### src/rtl/exe_ctrl_pkg.sv
// exe_ctrl_pkg
// Shared encodings for the MIPS execute-stage sequencer:
//   - opcode / R-type funct values the decoder recognises
//   - ALU operation codes driven on alu_control
//   - sequencer state enumeration
package exe_ctrl_pkg;

    // Primary opcodes (instruction[31:26])
    localparam logic [5:0] OP_RTYPE = 6'h00;
    localparam logic [5:0] OP_BEQ   = 6'h04;
    localparam logic [5:0] OP_ADDI  = 6'h08;
    localparam logic [5:0] OP_ANDI  = 6'h0C;
    localparam logic [5:0] OP_ORI   = 6'h0D;
    localparam logic [5:0] OP_LW    = 6'h23;
    localparam logic [5:0] OP_SW    = 6'h2B;

    // R-type function codes (instruction[5:0])
    localparam logic [5:0] FN_ADD   = 6'h20;
    localparam logic [5:0] FN_ADDU  = 6'h21;
    localparam logic [5:0] FN_SUB   = 6'h22;
    localparam logic [5:0] FN_AND   = 6'h24;
    localparam logic [5:0] FN_OR    = 6'h25;
    localparam logic [5:0] FN_NOR   = 6'h27;

    // ALU operation codes
    localparam logic [3:0] ALU_ADD  = 4'b0000;
    localparam logic [3:0] ALU_AND  = 4'b0001;
    localparam logic [3:0] ALU_OR   = 4'b0010;
    localparam logic [3:0] ALU_NOR  = 4'b0011;
    localparam logic [3:0] ALU_ADDU = 4'b0100;
    localparam logic [3:0] ALU_SUB  = 4'b0101;

    // Sequencer states
    typedef enum logic [1:0] {
        IDLE    = 2'd0,
        EXEC    = 2'd1,
        BR_WAIT = 2'd2,
        BR_DONE = 2'd3
    } state_t;

endpackage

### src/rtl/exe_decode.sv
// exe_decode
// Purely combinational instruction decoder for the execute stage.
// Ports:
//   opcode, funct      in   instruction[31:26] and instruction[5:0]
//   alu_control        out  ALU operation code
//   alu_src            out  1 = immediate operand, 0 = read data 2
//   reg_dst            out  1 = rd, 0 = rt
//   reg_write          out  writeback enable
//   mem_read/mem_write out  memory enables
//   is_branch          out  instruction is beq
//   illegal            out  encoding not supported (all other outputs 0)
module exe_decode
    import exe_ctrl_pkg::*;
(
    input  logic [5:0] opcode,
    input  logic [5:0] funct,
    output logic [3:0] alu_control,
    output logic       alu_src,
    output logic       reg_dst,
    output logic       reg_write,
    output logic       mem_read,
    output logic       mem_write,
    output logic       is_branch,
    output logic       illegal
);

    // Opcode/funct table; unsupported encodings leave every control at 0.
    always_comb begin
        alu_control = ALU_ADD;
        alu_src     = 1'b0;
        reg_dst     = 1'b0;
        reg_write   = 1'b0;
        mem_read    = 1'b0;
        mem_write   = 1'b0;
        is_branch   = 1'b0;
        illegal     = 1'b0;
        case (opcode)
            OP_RTYPE: begin
                reg_dst   = 1'b1;
                reg_write = 1'b1;
                case (funct)
                    FN_ADD:  alu_control = ALU_ADD;
                    FN_AND:  alu_control = ALU_AND;
                    FN_OR:   alu_control = ALU_OR;
                    FN_NOR:  alu_control = ALU_NOR;
                    FN_ADDU: alu_control = ALU_ADDU;
                    FN_SUB:  alu_control = ALU_SUB;
                    default: begin
                        // Unknown funct: retract the R-type defaults too.
                        reg_dst   = 1'b0;
                        reg_write = 1'b0;
                        illegal   = 1'b1;
                    end
                endcase
            end
            OP_ADDI: begin
                alu_control = ALU_ADD;
                alu_src     = 1'b1;
                reg_write   = 1'b1;
            end
            OP_ANDI: begin
                alu_control = ALU_AND;
                alu_src     = 1'b1;
                reg_write   = 1'b1;
            end
            OP_ORI: begin
                alu_control = ALU_OR;
                alu_src     = 1'b1;
                reg_write   = 1'b1;
            end
            OP_LW: begin
                alu_control = ALU_ADD;
                alu_src     = 1'b1;
                mem_read    = 1'b1;
                reg_write   = 1'b1;
            end
            OP_SW: begin
                alu_control = ALU_ADD;
                alu_src     = 1'b1;
                mem_write   = 1'b1;
            end
            OP_BEQ: begin
                alu_control = ALU_SUB;
                is_branch   = 1'b1;
            end
            default: begin
                illegal = 1'b1;
            end
        endcase
    end

endmodule

### src/rtl/exe_ctrl.sv
// exe_ctrl
// Execute-stage sequencer: accepts one decoded instruction per handshake,
// holds its controls while the ALU works, waits one extra cycle for the
// registered branch flag on beq, then hands off to EX/MEM.
// Ports:
//   clk, rst_n                 clock, async active-low reset
//   in_valid / in_ready        ID/EX handshake
//   opcode, funct              instruction fields
//   zero_flag                  registered branch flag from the datapath
//   out_valid / out_ready      EX/MEM handshake
//   alu_src, alu_control, reg_dst, alu_enable   EXE datapath controls
//   reg_write, mem_read, mem_write              downstream enables
//   branch_taken, flush        branch resolution and IF/ID squash pulse
//   illegal                    one-cycle pulse on unsupported encoding
//   retired_cnt, taken_cnt     wrapping event counters
module exe_ctrl
    import exe_ctrl_pkg::*;
#(
    parameter int CNT_W = 16
) (
    input  logic             clk,
    input  logic             rst_n,
    input  logic             in_valid,
    output logic             in_ready,
    input  logic [5:0]       opcode,
    input  logic [5:0]       funct,
    input  logic             zero_flag,
    output logic             out_valid,
    input  logic             out_ready,
    output logic             alu_src,
    output logic [3:0]       alu_control,
    output logic             reg_dst,
    output logic             alu_enable,
    output logic             reg_write,
    output logic             mem_read,
    output logic             mem_write,
    output logic             branch_taken,
    output logic             flush,
    output logic             illegal,
    output logic [CNT_W-1:0] retired_cnt,
    output logic [CNT_W-1:0] taken_cnt
);

    // Decoder outputs for the instruction currently on the input
    logic [3:0] dec_alu_control_s;
    logic       dec_alu_src_s;
    logic       dec_reg_dst_s;
    logic       dec_reg_write_s;
    logic       dec_mem_read_s;
    logic       dec_mem_write_s;
    logic       dec_is_branch_s;
    logic       dec_illegal_s;

    state_t     state_r;
    state_t     next_state_s;
    logic       armed_r;
    logic       in_ready_s;
    logic       accept_s;
    logic       handshake_s;
    logic       load_s;
    logic       retire_s;

    logic [3:0] alu_control_r;
    logic       alu_src_r;
    logic       reg_dst_r;
    logic       reg_write_r;
    logic       mem_read_r;
    logic       mem_write_r;
    logic       out_valid_r;
    logic       alu_enable_r;
    logic       branch_taken_r;
    logic       illegal_r;
    logic [CNT_W-1:0] retired_cnt_r;
    logic [CNT_W-1:0] taken_cnt_r;

    exe_decode u_decode (
        .opcode      (opcode),
        .funct       (funct),
        .alu_control (dec_alu_control_s),
        .alu_src     (dec_alu_src_s),
        .reg_dst     (dec_reg_dst_s),
        .reg_write   (dec_reg_write_s),
        .mem_read    (dec_mem_read_s),
        .mem_write   (dec_mem_write_s),
        .is_branch   (dec_is_branch_s),
        .illegal     (dec_illegal_s)
    );

    // armed_r keeps in_ready low while reset is asserted and for the first
    // edge after release, so every output reads 0 during reset.
    assign in_ready_s  = armed_r && ((state_r == IDLE) ||
                                     ((state_r == EXEC) && out_ready));
    assign accept_s    = in_valid && in_ready_s;
    assign handshake_s = out_valid_r && out_ready;
    assign retire_s    = handshake_s;

    // Next-state logic; also decides when the holding register loads.
    always_comb begin
        next_state_s = state_r;
        load_s       = 1'b0;
        case (state_r)
            IDLE: begin
                if (accept_s && !dec_illegal_s) begin
                    load_s       = 1'b1;
                    next_state_s = dec_is_branch_s ? BR_WAIT : EXEC;
                end else begin
                    next_state_s = IDLE;
                end
            end
            EXEC: begin
                if (handshake_s) begin
                    // in_ready mirrors out_ready here, so accept implies retire.
                    if (accept_s && !dec_illegal_s) begin
                        load_s       = 1'b1;
                        next_state_s = dec_is_branch_s ? BR_WAIT : EXEC;
                    end else begin
                        next_state_s = IDLE;
                    end
                end else begin
                    next_state_s = EXEC;
                end
            end
            BR_WAIT: begin
                next_state_s = BR_DONE;
            end
            BR_DONE: begin
                if (handshake_s) begin
                    next_state_s = IDLE;
                end else begin
                    next_state_s = BR_DONE;
                end
            end
            default: begin
                next_state_s = IDLE;
            end
        endcase
    end

    // State register and post-reset arming flag.
    always_ff @(posedge clk or negedge rst_n) begin
        if (!rst_n) begin
            state_r <= IDLE;
            armed_r <= 1'b0;
        end else begin
            state_r <= next_state_s;
            armed_r <= 1'b1;
        end
    end

    // Holding register for the decoded controls; cleared whenever idle so
    // downstream enables never linger after a retire.
    always_ff @(posedge clk or negedge rst_n) begin
        if (!rst_n) begin
            alu_control_r <= ALU_ADD;
            alu_src_r     <= 1'b0;
            reg_dst_r     <= 1'b0;
            reg_write_r   <= 1'b0;
            mem_read_r    <= 1'b0;
            mem_write_r   <= 1'b0;
        end else if (load_s) begin
            alu_control_r <= dec_alu_control_s;
            alu_src_r     <= dec_alu_src_s;
            reg_dst_r     <= dec_reg_dst_s;
            reg_write_r   <= dec_reg_write_s;
            mem_read_r    <= dec_mem_read_s;
            mem_write_r   <= dec_mem_write_s;
        end else if (next_state_s == IDLE) begin
            alu_control_r <= ALU_ADD;
            alu_src_r     <= 1'b0;
            reg_dst_r     <= 1'b0;
            reg_write_r   <= 1'b0;
            mem_read_r    <= 1'b0;
            mem_write_r   <= 1'b0;
        end else begin
            alu_control_r <= alu_control_r;
            alu_src_r     <= alu_src_r;
            reg_dst_r     <= reg_dst_r;
            reg_write_r   <= reg_write_r;
            mem_read_r    <= mem_read_r;
            mem_write_r   <= mem_write_r;
        end
    end

    // Registered status outputs derived from the upcoming state.
    always_ff @(posedge clk or negedge rst_n) begin
        if (!rst_n) begin
            out_valid_r  <= 1'b0;
            alu_enable_r <= 1'b0;
            illegal_r    <= 1'b0;
        end else begin
            out_valid_r  <= (next_state_s == EXEC) || (next_state_s == BR_DONE);
            alu_enable_r <= (next_state_s != IDLE);
            illegal_r    <= accept_s && dec_illegal_s;
        end
    end

    // Branch outcome: sampled once on the BR_WAIT->BR_DONE edge (the first
    // cycle zero_flag is valid) and frozen until the branch leaves BR_DONE.
    always_ff @(posedge clk or negedge rst_n) begin
        if (!rst_n) begin
            branch_taken_r <= 1'b0;
        end else if (state_r == BR_WAIT) begin
            branch_taken_r <= zero_flag;
        end else if (next_state_s != BR_DONE) begin
            branch_taken_r <= 1'b0;
        end else begin
            branch_taken_r <= branch_taken_r;
        end
    end

    // Retire and taken-branch counters, wrapping naturally at 2^CNT_W.
    always_ff @(posedge clk or negedge rst_n) begin
        if (!rst_n) begin
            retired_cnt_r <= {CNT_W{1'b0}};
            taken_cnt_r   <= {CNT_W{1'b0}};
        end else begin
            if (retire_s) begin
                retired_cnt_r <= retired_cnt_r + {{(CNT_W-1){1'b0}}, 1'b1};
            end else begin
                retired_cnt_r <= retired_cnt_r;
            end
            if (retire_s && (state_r == BR_DONE) && branch_taken_r) begin
                taken_cnt_r <= taken_cnt_r + {{(CNT_W-1){1'b0}}, 1'b1};
            end else begin
                taken_cnt_r <= taken_cnt_r;
            end
        end
    end

    assign in_ready     = in_ready_s;
    assign out_valid    = out_valid_r;
    assign alu_src      = alu_src_r;
    assign alu_control  = alu_control_r;
    assign reg_dst      = reg_dst_r;
    assign alu_enable   = alu_enable_r;
    assign reg_write    = reg_write_r;
    assign mem_read     = mem_read_r;
    assign mem_write    = mem_write_r;
    assign branch_taken = branch_taken_r;
    // flush must coincide with the handshake, so it follows out_ready directly.
    assign flush        = handshake_s && (state_r == BR_DONE) && branch_taken_r;
    assign illegal      = illegal_r;
    assign retired_cnt  = retired_cnt_r;
    assign taken_cnt    = taken_cnt_r;

endmodule
### config.mk
export PLATFORM = asap7
export DESIGN_NAME = exe_ctrl
export DESIGN_NICKNAME = d
export VERILOG_FILES = /design/src/rtl/exe_ctrl_pkg.sv /design/src/rtl/exe_decode.sv /design/src/rtl/exe_ctrl.sv
export SDC_FILE = /design/constraint.sdc
export NUM_CORES = 1
export LEC_CHECK = 0
export ABC_CLOCK_PERIOD_IN_PS = 310
export BUFFER_PORTS_ARGS = -buffer_cell BUFx4_ASAP7_75t_R
export CAP_MARGIN = 40
export CORE_UTILIZATION = 54
export CORNER = BC
export CTS_CLUSTER_DIAMETER = 10
export CTS_CLUSTER_SIZE = 24
export DETAILED_ROUTE_END_ITERATION = 7
export PLACE_DENSITY = 0.8
export SYNTH_ARGS = -nofsm -noshare
export SYNTH_HDL_FRONTEND = slang
export SYNTH_SLANG_ARGS = --single-unit
### constraint.sdc
# times in ps, capacitances in fF
create_clock -name clk -period 310 [get_ports clk]
set_input_delay 31 -clock clk [delete_from_list [all_inputs] [get_ports clk]]
set_output_delay 31 -clock clk [all_outputs]
set_load 1 [all_outputs]
==> impl_metrics.yaml, run 1 <==
floorplan:
  io_pins: 64
  floorplan.core_area_sq_um: 61.7
  num_rows: 29
  die_w_um: 9.95
  fp.dieArea_sq_um: 99.0
  chipHeight_um: 9.95
  initial_utilization: 0.553
drt:
  drt-wirelength-per-cell_um: 1.41
  antenna_violating_nets_post_route: 0
  routed-wl-m4_um: 62
  drc: 0
  totalWireLength_um: 562
  wl_m2_um: 204
  routed-wl-m3_um: 269
  vias_after_detailed_routing: 2342
  post_drt_via_cell_ratio: 5.87
  detail_route.first_pass.iterations: 4
  drt_first_iter_violations: 47
layout:
  insertedDiodeCount: 0
  multi_input_area_sq_um: 13.8
  finalNonFillerCells: 399
  ff_latch_area_sq_um: 17.4
  drive_above_1_share: 0.352
  finalNetCount: 357
  area_added_between_synthesis_and_finish_pct: 31.3
  fill_cells: 320
sta:
  final.hold.worst_slack_ps: 5.80
  worst_slack_ps: 75.6
  layout_skew_ps: 4.52
  final-setup-viol-count: 0
  tightest_slew_ps: 83.3
  fmaxAchievable_mhz: 4270
  drv_slew: 0
  total_neg_setup_slack_ps: 0
  slew-limit-headroom: 0.740
  post-route-period-util: 0.756
  final.min_clock_period_ps: 234
  hold_violations: 0
  rsz0062_at_grt: "false"
synth:
  ys_warn_count: 1
  sequential_fraction_of_the_synthesis_area: 0.511
  predominant_post_synthesis_flop_cell: "DFFASRHQNx1"
  synth-seq-cells: 46
  synth-async-reset-ratio: 1.00
  share_of_the_synthesized_area_in_the_top_cell_type: 0.511
  synth.most_common_cell: "INVx1"
  synth.top_cells.by_count: "INVx1 (57), DFFASRHQNx1 (46), XNOR2x2 (26), OR3x1 (15), OR2x2 (10)"
  syn_area_per_cell_sq_um: 0.150
  post_synth_num_cell_types: 30
  post_synth_inst_count: 228
  cell_type_with_the_highest_aggregate_area_in_the_netlist: "DFFASRHQNx1"
  syn-cell-area_sq_um: 34.1
  synth_area_leaders: "DFFASRHQNx1 (51%), XNOR2x2 (12%), INVx1 (7.3%), OR3x1 (3.8%), OR2x2 (2.6%)"
clock_tree:
  clkSlewWorstSetupHoldPaths_ps: 31
  tritoncts_clock_tree: "built"
  worstSkewPairLatency_ps: 41
  cts_setup_buffers: 0
  cts_buffer_depth: 2
  root_buffer: "BUFx2"
  cts_buffers: 5
  tritoncts_num_sinks: 46
  cts_max_level: 2
pwr:
  leakagePower_nw: 22.7
  vdd.ir_drop.worst_uv: 3450
  total_power_w: 0.000612
  p_per_area_nw_per_um2: 13700
critical_path:
  setup.worst_path.class: "register to register"
  critical_path_arrival_ps: 262
  slowest_cp_cell: "DFFASRHQNx1"
  worstPathCellList: "OR2x2 -> OR5x1 -> OR5x1 -> NOR2x1 -> XNOR2x1"
  crit_path_start_kind: "register"
  timing.critical_path.to_type: "register"
  timing.critical_path.required_ps: 337
  cp_top_family: "simple AND/OR/NAND/NOR gates"
  cp_common_cell: "OR5x1"
  critical_path_buf_inv_count: 0
  worstPathMaxFanout: 11
  timing.critical_path.slowest_cell_delay_ps: 63
placement:
  dp_slack_ps: 83.4
  port_buffers: 62
  hpwl_um: 454
  numPlacedInstances: 390
  place.gp.congestion: 0.544
grt:
  grt_use_total: 0.0735
  via_count_of_the_first_global_routing_pass: 2181
  maximum_number_of_pins_on_one_net_before_global_route_repair: 47
  grt_first_pass_wirelength_um: 931
  global_route.overflow_total: 0
min_path:
  worstHoldPathType: "primary input to register"
job:
  drv.max_cap_violation_count: 0
outcome:
  status: "finished clean"
## area by class of cell
cell class | instances | share of cell area
Tie cell | 48 | 0.0469
Tap cell | 58 | 0.0377
Clock inverter | 1 | 0.00163
Inverter | 57 | 0.0556
Multi-Input combinational cell | 119 | 0.308
Timing Repair Buffer | 63 | 0.143
Clock buffer | 7 | 0.0185
Sequential cell | 46 | 0.389
## report_power, final
group / internal (W) / leakage [nW] / switching (W) / total (W)
Combinational: 0.000129 / 16.8 / 0.0000834 / 0.000212
Clock: 0.0000676 / 0.723 / 0.0000716 / 0.000139
Sequential: 0.000225 / 5.26 / 0.0000362 / 0.000261
## layout by cell type, fill, tap and decap left out, drive strengths merged, types with 4 or more instances in the layout
| master | instances |
|---|---|
| BUF | 70 |
| INV | 58 |
| TIEHI | 47 |
| DFFASRHQN | 46 |
| XNOR2 | 29 |
| OR3 | 15 |
| OR2 | 10 |
| OR4 | 8 |
| AND2 | 7 |
| NOR2 | 7 |
| OR5 | 6 |
| AO21 | 5 |
| AO32 | 5 |
| AND3 | 4 |
## per-layer routing
metal	vias up	track usage	share of wire
M7	-	0	0
M6	0	0	0
M5	0	0.0272	0.044
M4	36	0.0347	0.11
M3	135	0.142	0.48
M2	1276	0.159	0.36
M1	895	-	-
## stage by stage
stage                      util  area (sq um)
after floorplan               -          36.1
after global placement    0.710          43.8
after detailed placement  0.710          43.8
after CTS                 0.725          44.7
after global routing      0.726          44.8
final                     0.726          44.8
## final timing paths
check                         startpoint  slack, ps  depth (start not counted)             end
max                           state_r[1]         76                          5   taken_cnt[15]
min                            zero_flag          6                          3    branch_taken
max reg2reg                   state_r[1]         76                          5   taken_cnt[15]
min reg2reg                taken_cnt[15]         40                          1   taken_cnt[15]
max in group asynchronous          rst_n        274                          2  alu_control[0]
min in group asynchronous          rst_n         11                          2   taken_cnt[13]
## repair_timing
item                      in CTS  in global routing
hold endpoints to repair       0                  1
hold buffers                   0                  1
gates resized for setup        0                  0
## worst register-to-register path: stages (launching register included)
cell and delay (ps):
DFFASRHQNx1 63, OR2x2 26, OR5x1 56, OR5x1 46, NOR2x1 13, XNOR2x1 17
## cells by family (layout without fill, tap and decap cells)
logic type / count (synthesis) / after routing / synth area share
buffers and inverters: 61 / 128 / 0.0825
AOI/OAI and AO/OA: 24 / 24 / 0.0795
DFF: 46 / 46 / 0.511
and+or+nand+nor: 65 / 65 / 0.182
other: 2 / 48 / 0.00256
xor gates and xnor gates: 30 / 30 / 0.142
Note: power is estimated with default switching activity, not from simulation.
==> inputs of run 2 (changes only) <==
Settings changed: ABC_CLOCK_PERIOD_IN_PS 310 to 230.
Clock period 310 ps to 230 ps, I/O delays scaled along.
==> run 2 against run 1 <==
Effect of this change:
- the run now ends with negative hold slack unresolved
- sequential power grew 33%
- utilization grew 0.31 points
- highest routed layer unchanged
- clock-buffer cell count decreased by 1
- total power increased by 31%
- cell count grew 1.3%
- combinational power is 42% higher
- clock skew fell by 0.51 ps
- non-clock buffer count is 5 higher
- clock power increased by 9%
- die area is the same
- critical path type unchanged
- sequential cell count stayed put
- design area rose by 0.42%
==> impl_metrics.yaml, run 2 (synthesized netlist as in run 1, its figures left out) <==
pwr:
  leakagePower_nw: 23.0
  p_per_area_nw_per_um2: 17800
  vdd.ir_drop.worst_uv: 4440
drt:
  post_drt_via_cell_ratio: 5.76
  drt-wirelength-per-cell_um: 1.40
  antenna_violating_nets_post_route: 0
  drt_first_iter_violations: 44
  vias_after_detailed_routing: 2327
  totalWireLength_um: 565
  drc: 0
  detail_route.first_pass.iterations: 3
min_path:
  worstHoldPathType: "primary input to asynchronous set/reset pin"
grt:
  maximum_number_of_pins_on_one_net_before_global_route_repair: 47
  grt_use_total: 0.0733
  via_count_of_the_first_global_routing_pass: 2245
  global_route.overflow_total: 0
  grt_first_pass_wirelength_um: 943
layout:
  drive_above_1_share: 0.361
  layout.cells.most_common: "BUFx4"
  finalNetCount: 362
  insertedDiodeCount: 0
  multi_input_area_sq_um: 13.8
  area_added_between_synthesis_and_finish_pct: 31.9
  fill_cells: 328
  ff_latch_area_sq_um: 17.4
  finalNonFillerCells: 404
  final_cell_mix: "BUFx4 (62), INVx1 (57), TIEHIx1 (47)"
placement:
  hpwl_um: 467
  place.gp.congestion: 0.544
  port_buffers: 62
  numPlacedInstances: 393
clock_tree:
  tritoncts_num_sinks: 46
  cts_buffer_depth: 2
  cts_max_level: 2
  worstSkewPairLatency_ps: 41
  cts-resized-gates: 0
  tritoncts_clock_tree: "built"
  root_buffer: "BUFx2"
  clkSlewWorstSetupHoldPaths_ps: 30
  cts_buffers: 5
outcome:
  status: "complete, but fails checks"
  violations: "negative hold slack"
job:
  drv.max_cap_violation_count: 0
sta:
  layout_skew_ps: 4.01
  hold_violations: 2
  fmaxAchievable_mhz: 4710
  post-route-period-util: 0.924
  drv_slew: 0
  tightest_slew_ps: 94.5
  slew-limit-headroom: 0.705
  final.hold.worst_slack_ps: -2.79
  total_neg_setup_slack_ps: 0
  rsz0062_at_grt: "false"
  final-setup-viol-count: 0
  final.min_clock_period_ps: 212
floorplan:
  io_pins: 64
  die_w_um: 9.95
  fp.dieArea_sq_um: 99.0
  chipHeight_um: 9.95
  floorplan.core_area_sq_um: 61.7
  initial_utilization: 0.553
  num_rows: 29
critical_path:
  worstPathMaxFanout: 11
  critical_path_arrival_ps: 240
  timing.critical_path.to_type: "register"
  setup.worst_path.class: "register to register"
  crit_path_start_kind: "register"
  timing.critical_path.required_ps: 258
-- run 2: final cells by class --
| class | count | area share |
|---|---|---|
| clock buffer | 6 | 0.0120 |
| tap | 58 | 0.0376 |
| inverter | 57 | 0.0554 |
| multi-input combinational | 119 | 0.306 |
| clock inverter | 2 | 0.00324 |
| tie | 48 | 0.0467 |
| sequential | 46 | 0.388 |
| timing repair buffer | 68 | 0.151 |
-- run 2: metrics by stage --
step	setup WS [ps]	power (W)	utilization	cell area (sq um)
2_1_floorplan	22.2	0.000531	-	36.1
3_3_place_gp	25.0	0.000653	0.714	44.1
5_1_grt	13.0	0.000827	0.729	45.0
4_1_cts	17.7	0.000804	0.729	45.0
6_report	17.5	0.000801	0.729	45.0
3_5_place_dp	22.5	0.000657	0.714	44.1
-- run 2: critical path, cell delays in order, from the launching register on --
cell and delay, ps:
DFFASRHQNx1 49, OR2x2 21, OR5x1 56, OR5x1 43, NOR2x1 13, XNOR2x1 17
-- run 2: layer usage --
| metal | up-vias | track usage | routed length [um] |
|---|---|---|---|
| M1 | 906 | - | - |
| M2 | 1267 | 0.147 | 203 |
| M3 | 122 | 0.151 | 280 |
| M4 | 32 | 0.0368 | 58 |
| M5 | 0 | 0.0242 | 23 |
| M6 | 0 | 0 | 0 |
| M7 | - | 0 | 0 |
-- run 2: path summary, 6_finish.rpt --
path	startpoint	end	slack (ps)	cells past startpoint
worst max-delay path	taken_cnt[0]	taken_cnt[15]	18	5
worst min-delay path	rst_n	taken_cnt[13]	-3	2
worst max register to register	taken_cnt[0]	taken_cnt[15]	18	5
worst min register to register	taken_cnt[15]	taken_cnt[15]	40	1
max in group asynchronous	rst_n	alu_src	200	2
min in group clk	out_ready	branch_taken	4	3
-- run 2: repair_timing --
item / CTS / global route
setup endpoints to repair: 0 / 0
endpoints found under the hold margin: 48 / 0
setup buffers: 0 / 0
hold buffers: 3 / 0
-- run 2: where the power goes --
group	internal (W)	total (W)	leakage (nW)	switching, W
Sequential	0.000303	0.000348	5.26	0.0000451
Clock	0.0000542	0.000152	0.468	0.0000978
Combinational	0.000181	0.000300	17.2	0.000120
Total	0.000538	0.000801	23.0	0.000263
